[src/rtl/usb_output.sv]
// FT245 transmit path: buffers outgoing bytes in a small FIFO and writes each
// one to the FTDI chip using the TXE#/WR handshake.
module usb_output #(
    parameter int DEPTH          = 16,
    parameter int ADDR_W         = 4,
    parameter int SETUP_CYCLES   = 1,
    parameter int STROBE_CYCLES  = 3,
    parameter int HOLD_CYCLES    = 1,
    parameter int RECOVER_CYCLES = 4
) (
    input  logic        i_clk,
    input  logic        i_rst_n,
    input  logic [7:0]  i_din,
    input  logic        i_din_valid,
    output logic        o_din_ready,
    input  logic        i_txe,
    output logic [7:0]  o_data_out,
    output logic        o_data_oe,
    output logic        o_wr,
    output logic        o_busy,
    output logic [15:0] o_bytes_sent,
    output logic [2:0]  o_state
);

    localparam logic [2:0] S_IDLE    = 3'd0;
    localparam logic [2:0] S_SETUP   = 3'd1;
    localparam logic [2:0] S_STROBE  = 3'd2;
    localparam logic [2:0] S_HOLD    = 3'd3;
    localparam logic [2:0] S_RECOVER = 3'd4;

    localparam logic [7:0]      SETUP_LAST   = 8'(SETUP_CYCLES - 1);
    localparam logic [7:0]      STROBE_LAST  = 8'(STROBE_CYCLES - 1);
    localparam logic [7:0]      HOLD_LAST    = 8'(HOLD_CYCLES - 1);
    localparam logic [7:0]      RECOVER_LAST = 8'(RECOVER_CYCLES - 1);
    localparam logic [ADDR_W:0] FULL_CNT     = (ADDR_W + 1)'(DEPTH);

    logic [7:0]      r_mem [DEPTH];
    logic [ADDR_W-1:0] r_wptr;
    logic [ADDR_W-1:0] r_rptr;
    logic [ADDR_W:0] r_count;

    logic            r_txe_m;
    logic            r_txe_s;

    logic [2:0]      r_state;
    logic [7:0]      r_tcnt;
    logic [7:0]      r_data_out;
    logic            r_data_oe;
    logic            r_wr;
    logic [15:0]     r_bytes_sent;

    logic            w_push;
    logic            w_pop;

    assign o_din_ready = (r_count != FULL_CNT);
    assign w_push      = i_din_valid & o_din_ready;
    // The FSM is the only consumer; it pops exactly when it launches a write.
    assign w_pop       = (r_state == S_IDLE) & (r_count != '0) & ~r_txe_s;

    always_ff @(posedge i_clk) begin
        if (w_push)
            r_mem[r_wptr] <= i_din;
    end

    always_ff @(posedge i_clk or negedge i_rst_n) begin
        if (!i_rst_n) begin
            r_wptr  <= '0;
            r_rptr  <= '0;
            r_count <= '0;
        end else begin
            if (w_push)
                r_wptr <= r_wptr + 1'b1;
            if (w_pop)
                r_rptr <= r_rptr + 1'b1;
            case ({w_push, w_pop})
                2'b10:   r_count <= r_count + 1'b1;
                2'b01:   r_count <= r_count - 1'b1;
                default: r_count <= r_count;
            endcase
        end
    end

    // Reset to 1 so nothing is written until the chip reports room.
    always_ff @(posedge i_clk or negedge i_rst_n) begin
        if (!i_rst_n) begin
            r_txe_m <= 1'b1;
            r_txe_s <= 1'b1;
        end else begin
            r_txe_m <= i_txe;
            r_txe_s <= r_txe_m;
        end
    end

    always_ff @(posedge i_clk or negedge i_rst_n) begin
        if (!i_rst_n) begin
            r_state      <= S_IDLE;
            r_tcnt       <= '0;
            r_data_out   <= '0;
            r_data_oe    <= 1'b0;
            r_wr         <= 1'b0;
            r_bytes_sent <= '0;
        end else begin
            case (r_state)
                S_IDLE: begin
                    if (w_pop) begin
                        r_data_out <= r_mem[r_rptr];
                        r_data_oe  <= 1'b1;
                        r_tcnt     <= '0;
                        r_state    <= S_SETUP;
                    end
                end
                S_SETUP: begin
                    if (r_tcnt == SETUP_LAST) begin
                        r_tcnt  <= '0;
                        r_wr    <= 1'b1;
                        r_state <= S_STROBE;
                    end else begin
                        r_tcnt <= r_tcnt + 1'b1;
                    end
                end
                S_STROBE: begin
                    if (r_tcnt == STROBE_LAST) begin
                        r_tcnt  <= '0;
                        r_wr    <= 1'b0;
                        r_state <= S_HOLD;
                    end else begin
                        r_tcnt <= r_tcnt + 1'b1;
                    end
                end
                S_HOLD: begin
                    if (r_tcnt == HOLD_LAST) begin
                        r_tcnt       <= '0;
                        r_data_oe    <= 1'b0;
                        r_bytes_sent <= r_bytes_sent + 1'b1;
                        r_state      <= S_RECOVER;
                    end else begin
                        r_tcnt <= r_tcnt + 1'b1;
                    end
                end
                // TXE# lags through the synchronizer, so ignore it for a while.
                S_RECOVER: begin
                    if (r_tcnt == RECOVER_LAST) begin
                        r_tcnt  <= '0;
                        r_state <= S_IDLE;
                    end else begin
                        r_tcnt <= r_tcnt + 1'b1;
                    end
                end
                default: begin
                    r_tcnt    <= '0;
                    r_wr      <= 1'b0;
                    r_data_oe <= 1'b0;
                    r_state   <= S_IDLE;
                end
            endcase
        end
    end

    assign o_data_out   = r_data_out;
    assign o_data_oe    = r_data_oe;
    assign o_wr         = r_wr;
    assign o_bytes_sent = r_bytes_sent;
    assign o_state      = r_state;
    assign o_busy       = (r_count != '0) | (r_state != S_IDLE);

endmodule

[config.mk]
export PLATFORM = asap7
export DESIGN_NAME = usb_output
export DESIGN_NICKNAME = d
export VERILOG_FILES = /design/src/rtl/usb_output.sv
export SDC_FILE = /design/constraint.sdc
export NUM_CORES = 1
export LEC_CHECK = 0
export ABC_CLOCK_PERIOD_IN_PS = 1140
export BUFFER_PORTS_ARGS = -buffer_cell BUFx3_ASAP7_75t_R
export CAP_MARGIN = 20
export CORE_ASPECT_RATIO = 1.25
export CORE_MARGIN = 1
export CORE_UTILIZATION = 66
export CORNER = TC
export CTS_CLUSTER_DIAMETER = 25
export CTS_CLUSTER_SIZE = 28
export DETAILED_ROUTE_END_ITERATION = 12
export GPL_TIMING_DRIVEN = 0
export PLACE_DENSITY = 0.95
export SLEW_MARGIN = 20
export SYNTH_ARGS = -nofsm -noshare
export SYNTH_HDL_FRONTEND = slang
export SYNTH_SLANG_ARGS = --single-unit
[constraint.sdc]
# times in ps, capacitances in fF
create_clock -name i_clk -period 1140 [get_ports i_clk]
set_input_delay 228 -clock i_clk [delete_from_list [all_inputs] [get_ports i_clk]]
set_output_delay 228 -clock i_clk [all_outputs]
set_load 2 [all_outputs]
==> results of run 1 <==
-- worst max-delay path: cells and delay by family --
family | cells | cell delay, ps
adder cells (fa/ha/maj) | 2 | 72
XOR/XNOR | 1 | 30
AO/OA/AOI/OAI | 2 | 49
AND/OR/NAND/NOR | 2 | 58
buffers and inverters | 5 | 113
-- power groups by stage --
stage / clock network [mW] / logic, mW / registers [mW]
floorplan: 0 / 0.414 / 0.398
global placement: 0 / 0.474 / 0.405
detailed placement: 0 / 0.481 / 0.407
CTS: 0.151 / 0.485 / 0.401
global route: 0.157 / 0.507 / 0.406
finish: 0.152 / 0.491 / 0.402
-- per-layer routing --
layer  GRT usage [%]  up-vias
M1                 -     3223
M2              27.7     4728
M3              28.7      722
M4              3.02       76
M5              2.95        2
M6                 0        0
M7                 0        -
-- kinds of logic after synthesis --
| group | Yosys count | share of synthesized area, % |
|---|---|---|
| adder cells (fa/ha/maj) | 2 | 0.327 |
| XOR/XNOR | 30 | 3.92 |
| AND/OR/NAND/NOR | 299 | 22.1 |
| AO/OA/AOI/OAI | 262 | 20.8 |
| buffers and inverters | 140 | 7.06 |
| other | 1 | 0.0351 |
| flip-flops | 180 | 45.7 |
-- per-stage QoR --
stage	util, %	instances	setup slack (ps)	hold WS [ps]	total power, mW
global route	75.1	1151	650	53.8	1.07
CTS	75.1	1151	655	50.3	1.04
global placement	72.2	1119	601	51.3	0.879
detailed placement	72.2	1119	592	48.5	0.888
floorplan	-	965	633	46.6	0.812
finish	75.1	1151	648	50.8	1.05
-- area by class of cell --
class                   count  share of cell area [%]
tie cells                  52                    1.63
well taps                 112                    2.35
flip-flops and latches    180                    41.0
clock buffers              24                    3.10
plain buffers              72                    4.14
repair buffers             42                    2.64
clock inverters             8                   0.733
inverters                  68                    2.19
multi-input cells         593                    42.2
-- sequential cells by signal (all words and copies together) (netlist names) --
register      cells
o_bytes_sent     16
o_data_oe         1
o_data_out        8
o_state           3
o_wr              1
r_count           5
r_mem           128
r_rptr            4
r_tcnt            8
r_txe_m           1
r_txe_s           1
r_wptr            4
-- worst paths after layout --
kind,to,slack (ps)
max,r_count[3],648
min,r_txe_s,51
max reg2reg,r_count[3],704
min reg2reg,r_txe_s,51
max in group asynchronous,r_txe_m,885
min in group asynchronous,o_bytes_sent[12],156
-- layout by cell type (no fill, tap or decap), types with 3 or more instances in the layout --
cell type,Yosys,final
OA211x2,17,17
INVx5,0,3
BUFx2,49,52
OAI21x1,5,5
AND2x2,62,62
BUFx10,0,17
OA21x2,16,16
AND5x2,3,3
BUFx3,20,62
INVx1,67,67
XNOR2x1,5,5
OR4x1,4,4
AND5x1,3,3
DFFHQNx1,128,128
OR2x2,4,4
BUFx8,0,3
AOI22x1,8,8
AO221x1,16,16
AO21x1,186,186
BUFx6f,3,3
XOR2x2,3,3
AND4x1,15,15
DFFASRHQNx1,52,52
OR5x1,7,7
XNOR2x2,22,22
NOR2x1,125,125
OR3x1,17,17
TIEHIx1,1,52
OAI22x1,9,9
AND3x1,21,21
NAND2x1,32,32
==> results.yml, run 1 <==
critical_path:
  crit_chain: "BUFx3, INVx1, AOI21x1, BUFx2, NOR2x1, FAx1, INVx1, FAx1, INVx1, AND3x1, AO21x1, XNOR2x2"
  crit_path_start: "i_din_valid"
  crit_path_max_fanout: 10
  crit_path_top_delay_cell: "BUFx2"
  r2r-start: "r_count[3]"
  cp_slowest_stage_delay_ps: 42
  rr_worst_depth: 10
  cp.required_ps: 1202
  cp-end-kind: "flip-flop"
  path_class: "in2reg"
  cp.arrival_ps: 554
  crit_top_cell: "INVx1"
  cp-start-kind: "input pin"
final_layout:
  n_antenna_cell: 0
  multiInputGateArea_um2: 58.8
  syn_to_final_growth_pct: 11.6
  fill_cells: 789
  design_area_um2: 139
  drive_above_1_share_pct: 26.9
  fin_nets: 1040
  ff_latch_area_um2: 57.0
place:
  routabilityCongestion: 0.621
  placed_area_um2: 134
  hpwl_mm: 1.86
  port_buffers: 42
power_and_ir_drop:
  internal-power_uw: 672
  p_leak_nw: 108
  p_sw_uw: 373
  seqPwrFrac_pct: 38.4
  p_clk_share_pct: 14.6
  comb_power_share_pct: 47.0
  switching_share_pct: 35.7
  powerDensity_mw_per_mm2: 7510
  ir_drop_mv: 2.04
sta:
  period_share_pct: 43.2
  setup-tns-final_ps: 0
  setup_viol: 0
  grt_setup_unrepaired: "false"
  drv_slew: 0
  slew_headroom_pct: 44.9
  post-route-min-period_ps: 492
  worst_pin_slew_ps: 176
  max_freq_mhz: 2030
  hold_violations: 0
  skew_ps: 6.38
global_routing:
  grt_max_degree: 53
  grt_pass1_vias: 7727
  overflow: 0
  grt_pass1_wl_mm: 4.07
  grt_use_total_pct: 12.9
die:
  num_rows: 56
  die_width_um: 14.3
  dieArea_um2: 248
  ioPinCount: 43
  fp.dieH_um: 17.4
  floorplan.initialDensity_pct: 67.3
  core-area_um2: 185
detailed_routing:
  drcViolationCount: 0
  m2_length_um: 833
  wl_mm: 2.64
  dr.pass1.iters: 4
  wl_m4_um: 323
  wl_per_cell_um: 2.30
  highest_layer: "M6"
  drt-initial-drc-count: 313
  vias_per_cell: 7.60
  num_vias: 8751
  ant_nets: 0
  wl_m3_mm: 1.41
min_path:
  hold_path.startpoint: "r_txe_m"
  hold_depth: 1
  hold_path.class: "reg2reg"
logic_synthesis:
  yosys-top-cells-area: "DFFHQNx1, DFFASRHQNx1, AO21x1"
  netlist_instances: 914
  synth-main-ff-cell: "DFFHQNx1"
  yosys_warnings: 1
  synth.most_common_cell: "AO21x1"
  synth_commonest_cells: "AO21x1, DFFHQNx1, NOR2x1, INVx1, AND2x2"
  post-synth-top-area-cell: "DFFHQNx1"
  yosysSeqAreaShare_pct: 45.7
  syn_avg_cell_area_um2: 0.136
  synth-async-reset-ratio_pct: 28.9
  synth.distinct_cells: 38
  yosys_register_bits: 180
  yosysTopAreaCellShare_pct: 29.9
  syn_area_um2: 125
clocking:
  cts_resized: 0
  hold_buffers: 0
  clock_sinks: 180
  path_clk_slew_ps: 16
  htreeDepth: 4
  cts_tree: "done"
  clockBufferDepth: 2
  cts_buffers: 17
  clk_latency_ps: 86
  postCtsSetupBuffers: 0
  clock-root-buffer: "BUFx4"
flow_run:
  drv_cap: 0
status:
  status: "finished, final reports clean"
Note: power is estimated with default switching activity, not from simulation.
==> run 2: changes to the inputs <==
- ABC_AREA: not set -> 1
- ABC_CLOCK_PERIOD_IN_PS: 1140 -> 480
- CORE_UTILIZATION: 66 -> 62
- PLACE_DENSITY: 0.95 -> 0.91
- clock period: 1140 -> 480 ps (I/O delays scaled with it)
==> results.yml, run 2 <==
sta:
  max_freq_mhz: 2290
  skew_ps: 6.68
  period_share_pct: 90.9
  worst_pin_slew_ps: 175
  setup_viol: 0
  slew_headroom_pct: 45.4
  grt_setup_unrepaired: "false"
  post-route-min-period_ps: 436
  setup-tns-final_ps: 0
  holdWs_ps: 10.1
  drv_slew: 0
  hold_violations: 0
power_and_ir_drop:
  internal-power_mw: 1.56
  switching_share_pct: 36.9
  seqPwrFrac_pct: 37.4
  powerDensity_mw_per_mm2: 17400
  p_sw_uw: 913
  total_power_mw: 2.47
  ir_drop_mv: 4.87
  p_leak_nw: 114
  p_clk_share_pct: 14.5
  comb_power_share_pct: 48.1
final_layout:
  largest_reg_flops: 128
  syn_to_final_growth_pct: 11.2
  mostFrequentLayoutCell: "OA21x2"
  n_antenna_cell: 0
  fin_nets: 1046
  fill_cells: 1028
  ff_latch_area_um2: 57.0
  drive_above_1_share_pct: 34.4
  layout.cells.most_common_list: "OA21x2, NAND2x1, DFFHQNx1"
  multiInputGateArea_um2: 63.3
  stdcell_count: 1162
  design_area_um2: 142
  top_register: "r_mem"
logic_synthesis:
  yosys_register_bits: 180
  syn_avg_cell_area_um2: 0.139
  post-synth-top-area-cell: "DFFHQNx1"
  yosysTopAreaCellShare_pct: 29.2
  synth_commonest_cells: "OA21x2, NAND2x1, DFFHQNx1, AO21x1, INVx1"
  synth-main-ff-cell: "DFFHQNx1"
  yosysSeqAreaShare_pct: 44.6
  yosys_warnings: 1
  synth.most_common_cell: "OA21x2"
  synth.distinct_cells: 31
  yosys-top-cells-area: "DFFHQNx1, DFFASRHQNx1, OA21x2"
  syn_area_um2: 128
  netlist_instances: 920
  synth-async-reset-ratio_pct: 28.9
critical_path:
  crit_path_max_fanout: 9
  path_class: "reg2reg"
  cp.required_ps: 547
  cp-start-kind: "flip-flop"
  cp.arrival_ps: 503
  cp-end-kind: "flip-flop"
status:
  status: "finished, final reports clean"
clocking:
  path_clk_slew_ps: 16
  htreeDepth: 4
  clockBufferDepth: 2
  clk_latency_ps: 86
  cts_tree: "done"
  hold_buffers: 0
  cts_buffers: 17
  clock-root-buffer: "BUFx4"
  cts_resized: 0
  clock_sinks: 180
  postCtsSetupBuffers: 0
die:
  num_rows: 59
  floorplan.initialDensity_pct: 62.7
  fp.dieH_um: 18.1
  die_width_um: 14.8
  ioPinCount: 43
  core-area_um2: 204
  dieArea_um2: 268
detailed_routing:
  wl_mm: 2.39
  vias_per_cell: 7.07
  num_vias: 8219
  drcViolationCount: 0
  dr.pass1.iters: 5
  drt-initial-drc-count: 180
  wl_per_cell_um: 2.06
  ant_nets: 0
min_path:
  hold_path.class: "in2reg"
global_routing:
  grt_pass1_wl_mm: 3.86
  grt_use_total_pct: 11.2
  overflow: 0
  grt_max_degree: 53
  grt_pass1_vias: 7626
place:
  placed_area_um2: 137
  port_buffers: 42
  routabilityCongestion: 0.615
  hpwl_mm: 1.76
  dpl.cell_count: 1131
flow_run:
  drv_cap: 0
==> run 2: changes by cell type in the layout (fill, tap and decap cells not counted), sizes merged, moves of 17 or more <==
cell   before  now
AO21      186   65
XNOR2      27    1
AOI21       2   53
OA21       16  167
BUF       138  114
NOR2      125   33
AND2       62   24
NAND2      33  177
OA211      17    0
OAI21       5   23
==> run 2: area by class of cell <==
cell class              count  share of cell area (%)
plain buffers              51                    3.25
clock buffers              21                    2.89
clock inverters            10                   0.646
inverters                  63                    1.95
multi-input cells         625                    44.5
flip-flops and latches    180                    40.1
well taps                 118                    2.42
tie cells                  52                    1.60
repair buffers             42                    2.58
==> run 2: path summary, 6_finish.rpt <==
kind / from / end / slack (ps) / depth (start not counted)
max: r_count[3] / r_count[3] / 44 / 12
min: i_txe / r_txe_m / 10 / 1
max reg2reg: r_count[3] / r_count[3] / 44 / 12
min reg2reg: r_txe_m / r_txe_s / 42 / 1
max in group asynchronous: i_rst_n / r_txe_m / 370 / 1
min in group asynchronous: i_rst_n / r_tcnt[2] / 24 / 1
==> run 2: per-stage QoR <==
| stage | setup slack, ps | utilization [%] |
|---|---|---|
| 3_5_place_dp | 37.6 | 67.3 |
| 5_1_grt | 23.5 | 69.7 |
| 6_report | 43.6 | 69.7 |
| 3_3_place_gp | 44.6 | 67.3 |
| 4_1_cts | 40.2 | 69.7 |
| 2_1_floorplan | 65.2 | - |
==> run 2: critical path, stage by stage (launching register included) <==
cell and delay (ps):
DFFASRHQNx1 77, AND2x4 31, AND3x4 25, AOI21x1 45, NOR2x1 52, FAx1 44
INVx1 25, FAx1 30, XOR2x2 33, INVx1 12, NAND2x1 10, OA21x2 21
OAI21x1 8
==> run 2: routing by layer <==
metal	routed length, um	share of wire, %	global-route usage (%)	up-vias
M1	-	-	-	3197
M2	849	36	25.0	4551
M3	1280	54	24.4	435
M4	217	9.1	2.45	36
M5	39	1.6	2.50	0
M6	0	0	0	0
M7	0	0	0	-
==> run 2: kinds of logic (layout without fill, tap and decap cells) <==
kind of cell,count (synthesis),after routing,synth area share (%)
XOR/XNOR,20,20,2.51
flip-flops,180,180,44.6
AND/OR/NAND/NOR,293,293,21.7
adder cells (fa/ha/maj),2,2,0.319
buffers and inverters,114,187,5.78
other,1,52,0.0342
AO/OA/AOI/OAI,310,310,25.0
==> run 2: power groups by stage <==
stage | Clock [mW] | Sequential (mW) | Combinational [mW]
after floorplan | 0 | 0.922 | 1.03
after global placement | 0 | 0.937 | 1.17
after detailed placement | 0 | 0.939 | 1.18
after CTS | 0.358 | 0.925 | 1.19
after global routing | 0.372 | 0.936 | 1.24
final | 0.358 | 0.925 | 1.19
==> run 3: changes to the inputs <==
- ABC_AREA: 1 -> not set
==> results.yml, run 3 (same netlist as run 1, synthesis figures left out) <==
clocking:
  cts_buffers: 17
  hold_buffers: 0
  clock-root-buffer: "BUFx4"
  cts_resized: 0
  postCtsSetupBuffers: 0
  htreeDepth: 4
  clock_sinks: 180
  cts_tree: "done"
  clk_latency_ps: 86
  path_clk_slew_ps: 18
  clockBufferDepth: 2
final_layout:
  layout.cells.most_common_list: "AO21x1, DFFHQNx1, NOR2x1"
  mostFrequentLayoutCell: "AO21x1"
  n_antenna_cell: 0
  fill_cells: 878
  ff_latch_area_um2: 57.0
  fin_nets: 1040
  multiInputGateArea_um2: 58.8
  drive_above_1_share_pct: 26.8
  fin_util_pct: 70.7
  stdcell_count: 1155
  top_register: "r_mem"
  syn_to_final_growth_pct: 12.2
  design_area_um2: 140
  largest_reg_flops: 128
place:
  routabilityCongestion: 0.606
  place_ws_ps: 66.5
  dpl.cell_count: 1123
  placed_area_um2: 134
  hpwl_mm: 1.89
  port_buffers: 42
critical_path:
  cp.required_ps: 551
  critPathBufInv: 2
  cp-end-kind: "flip-flop"
  cp.arrival_ps: 495
  worstSetupEndpoint: "r_count[3]"
  r2r-end: "r_count[3]"
  cp_num_cells: 10
  crit_path_start: "r_count[3]"
  path_delay_family: "simple AND/OR/NAND/NOR gates"
  cp-start-kind: "flip-flop"
  crit_path_max_fanout: 6
  cp_slowest_stage_delay_ps: 77
  rr_worst_depth: 10
  path_class: "reg2reg"
  regToRegSetupSlack_ps: 56
  crit_chain: "AND5x1, OR5x1, NOR2x1, FAx1, INVx1, FAx1, INVx1, AND3x1, AO21x1, XNOR2x2"
  r2r-start: "r_count[3]"
  crit_path_top_delay_cell: "DFFASRHQNx1"
global_routing:
  grt_max_degree: 53
  grt_pass1_vias: 7824
  grt_use_total_pct: 12.5
  overflow: 0
  grt_pass1_wl_mm: 4.12
power_and_ir_drop:
  p_leak_nw: 108
  total_power_mw: 2.50
  powerDensity_mw_per_mm2: 17900
  ir_drop_mv: 5.01
sta:
  setup_viol: 0
  setup-tns-final_ps: 0
  skew_ps: 5.54
  drv_slew: 0
  worst_pin_slew_ps: 168
  post-route-min-period_ps: 424
  grt_setup_unrepaired: "false"
  max_freq_mhz: 2360
  slew_headroom_pct: 47.4
  holdWs_ps: 9.25
  worst_slack_ps: 56.1
  hold_violations: 0
  period_share_pct: 88.3
detailed_routing:
  drcViolationCount: 0
  m2_length_um: 826
  dr.pass1.iters: 4
  vias_per_cell: 7.57
  num_vias: 8742
  wl_m3_mm: 1.42
  drt-initial-drc-count: 271
  wl_mm: 2.69
  wl_m4_um: 342
  ant_nets: 0
  wl_per_cell_um: 2.33
die:
  die_width_um: 14.7
  floorplan.initialDensity_pct: 63.0
  dieArea_um2: 262
  ioPinCount: 43
  num_rows: 58
  core-area_um2: 198
  fp.dieH_um: 17.9
min_path:
  hold_path.class: "in2reg"
status:
  status: "finished, final reports clean"
flow_run:
  drv_cap: 0
-- run 3: changes by cell type in the layout (fill, tap and decap cells not counted), moves of 21 or more --
cell | previous run | this run
NAND2x1 | 159 | 32
AO21x1 | 65 | 186
AND2x2 | 23 | 62
AOI21x1 | 53 | 2
XNOR2x2 | 1 | 22
NOR2x1 | 33 | 125
OA21x2 | 167 | 16
-- run 3: per-layer routing --
layer	up-vias	part of all wire, %	global-route usage [%]
M6	0	0.11	0
M5	2	3.7	3.77
M3	745	53	27.4
M7	-	0	0
M1	3224	-	-
M4	100	13	2.47
M2	4671	31	27.2
-- run 3: worst register-to-register path, stage by stage, from the launching register on --
cell         delay [ps]
DFFASRHQNx1          77
AND5x1               61
OR5x1                53
NOR2x1               43
FAx1                 39
INVx1                23
FAx1                 31
INVx1                14
AND3x1               17
AO21x1               23
XNOR2x2              29
-- run 3: power by group --
| part | internal [mW] | switching, mW | leakage (nW) | total (mW) |
|---|---|---|---|---|
| registers | 0.800 | 0.156 | 37.9 | 0.956 |
| clock network | 0.204 | 0.175 | 7.89 | 0.379 |
| logic | 0.605 | 0.562 | 62.5 | 1.17 |
-- run 3: final cells by class --
cell class / count / share of cell area (%)
Buffer: 72 / 4.12
Timing Repair Buffer: 42 / 2.63
Tie cell: 52 / 1.63
Sequential cell: 180 / 40.8
Multi-Input combinational cell: 593 / 42.1
Inverter: 68 / 2.18
Clock buffer: 21 / 3.14
Tap cell: 116 / 2.42
Clock inverter: 11 / 1.06
-- run 3: worst min-delay path by stage --
| stage | from | end | cells after the start |
|---|---|---|---|
| global route | i_txe | r_txe_m | 1 |
| floorplan | r_txe_m | r_txe_s | 1 |
| finish | i_txe | r_txe_m | 1 |
| detailed placement | r_txe_m | r_txe_s | 1 |
| global placement | r_txe_m | r_txe_s | 1 |
| CTS | i_txe | r_txe_m | 1 |
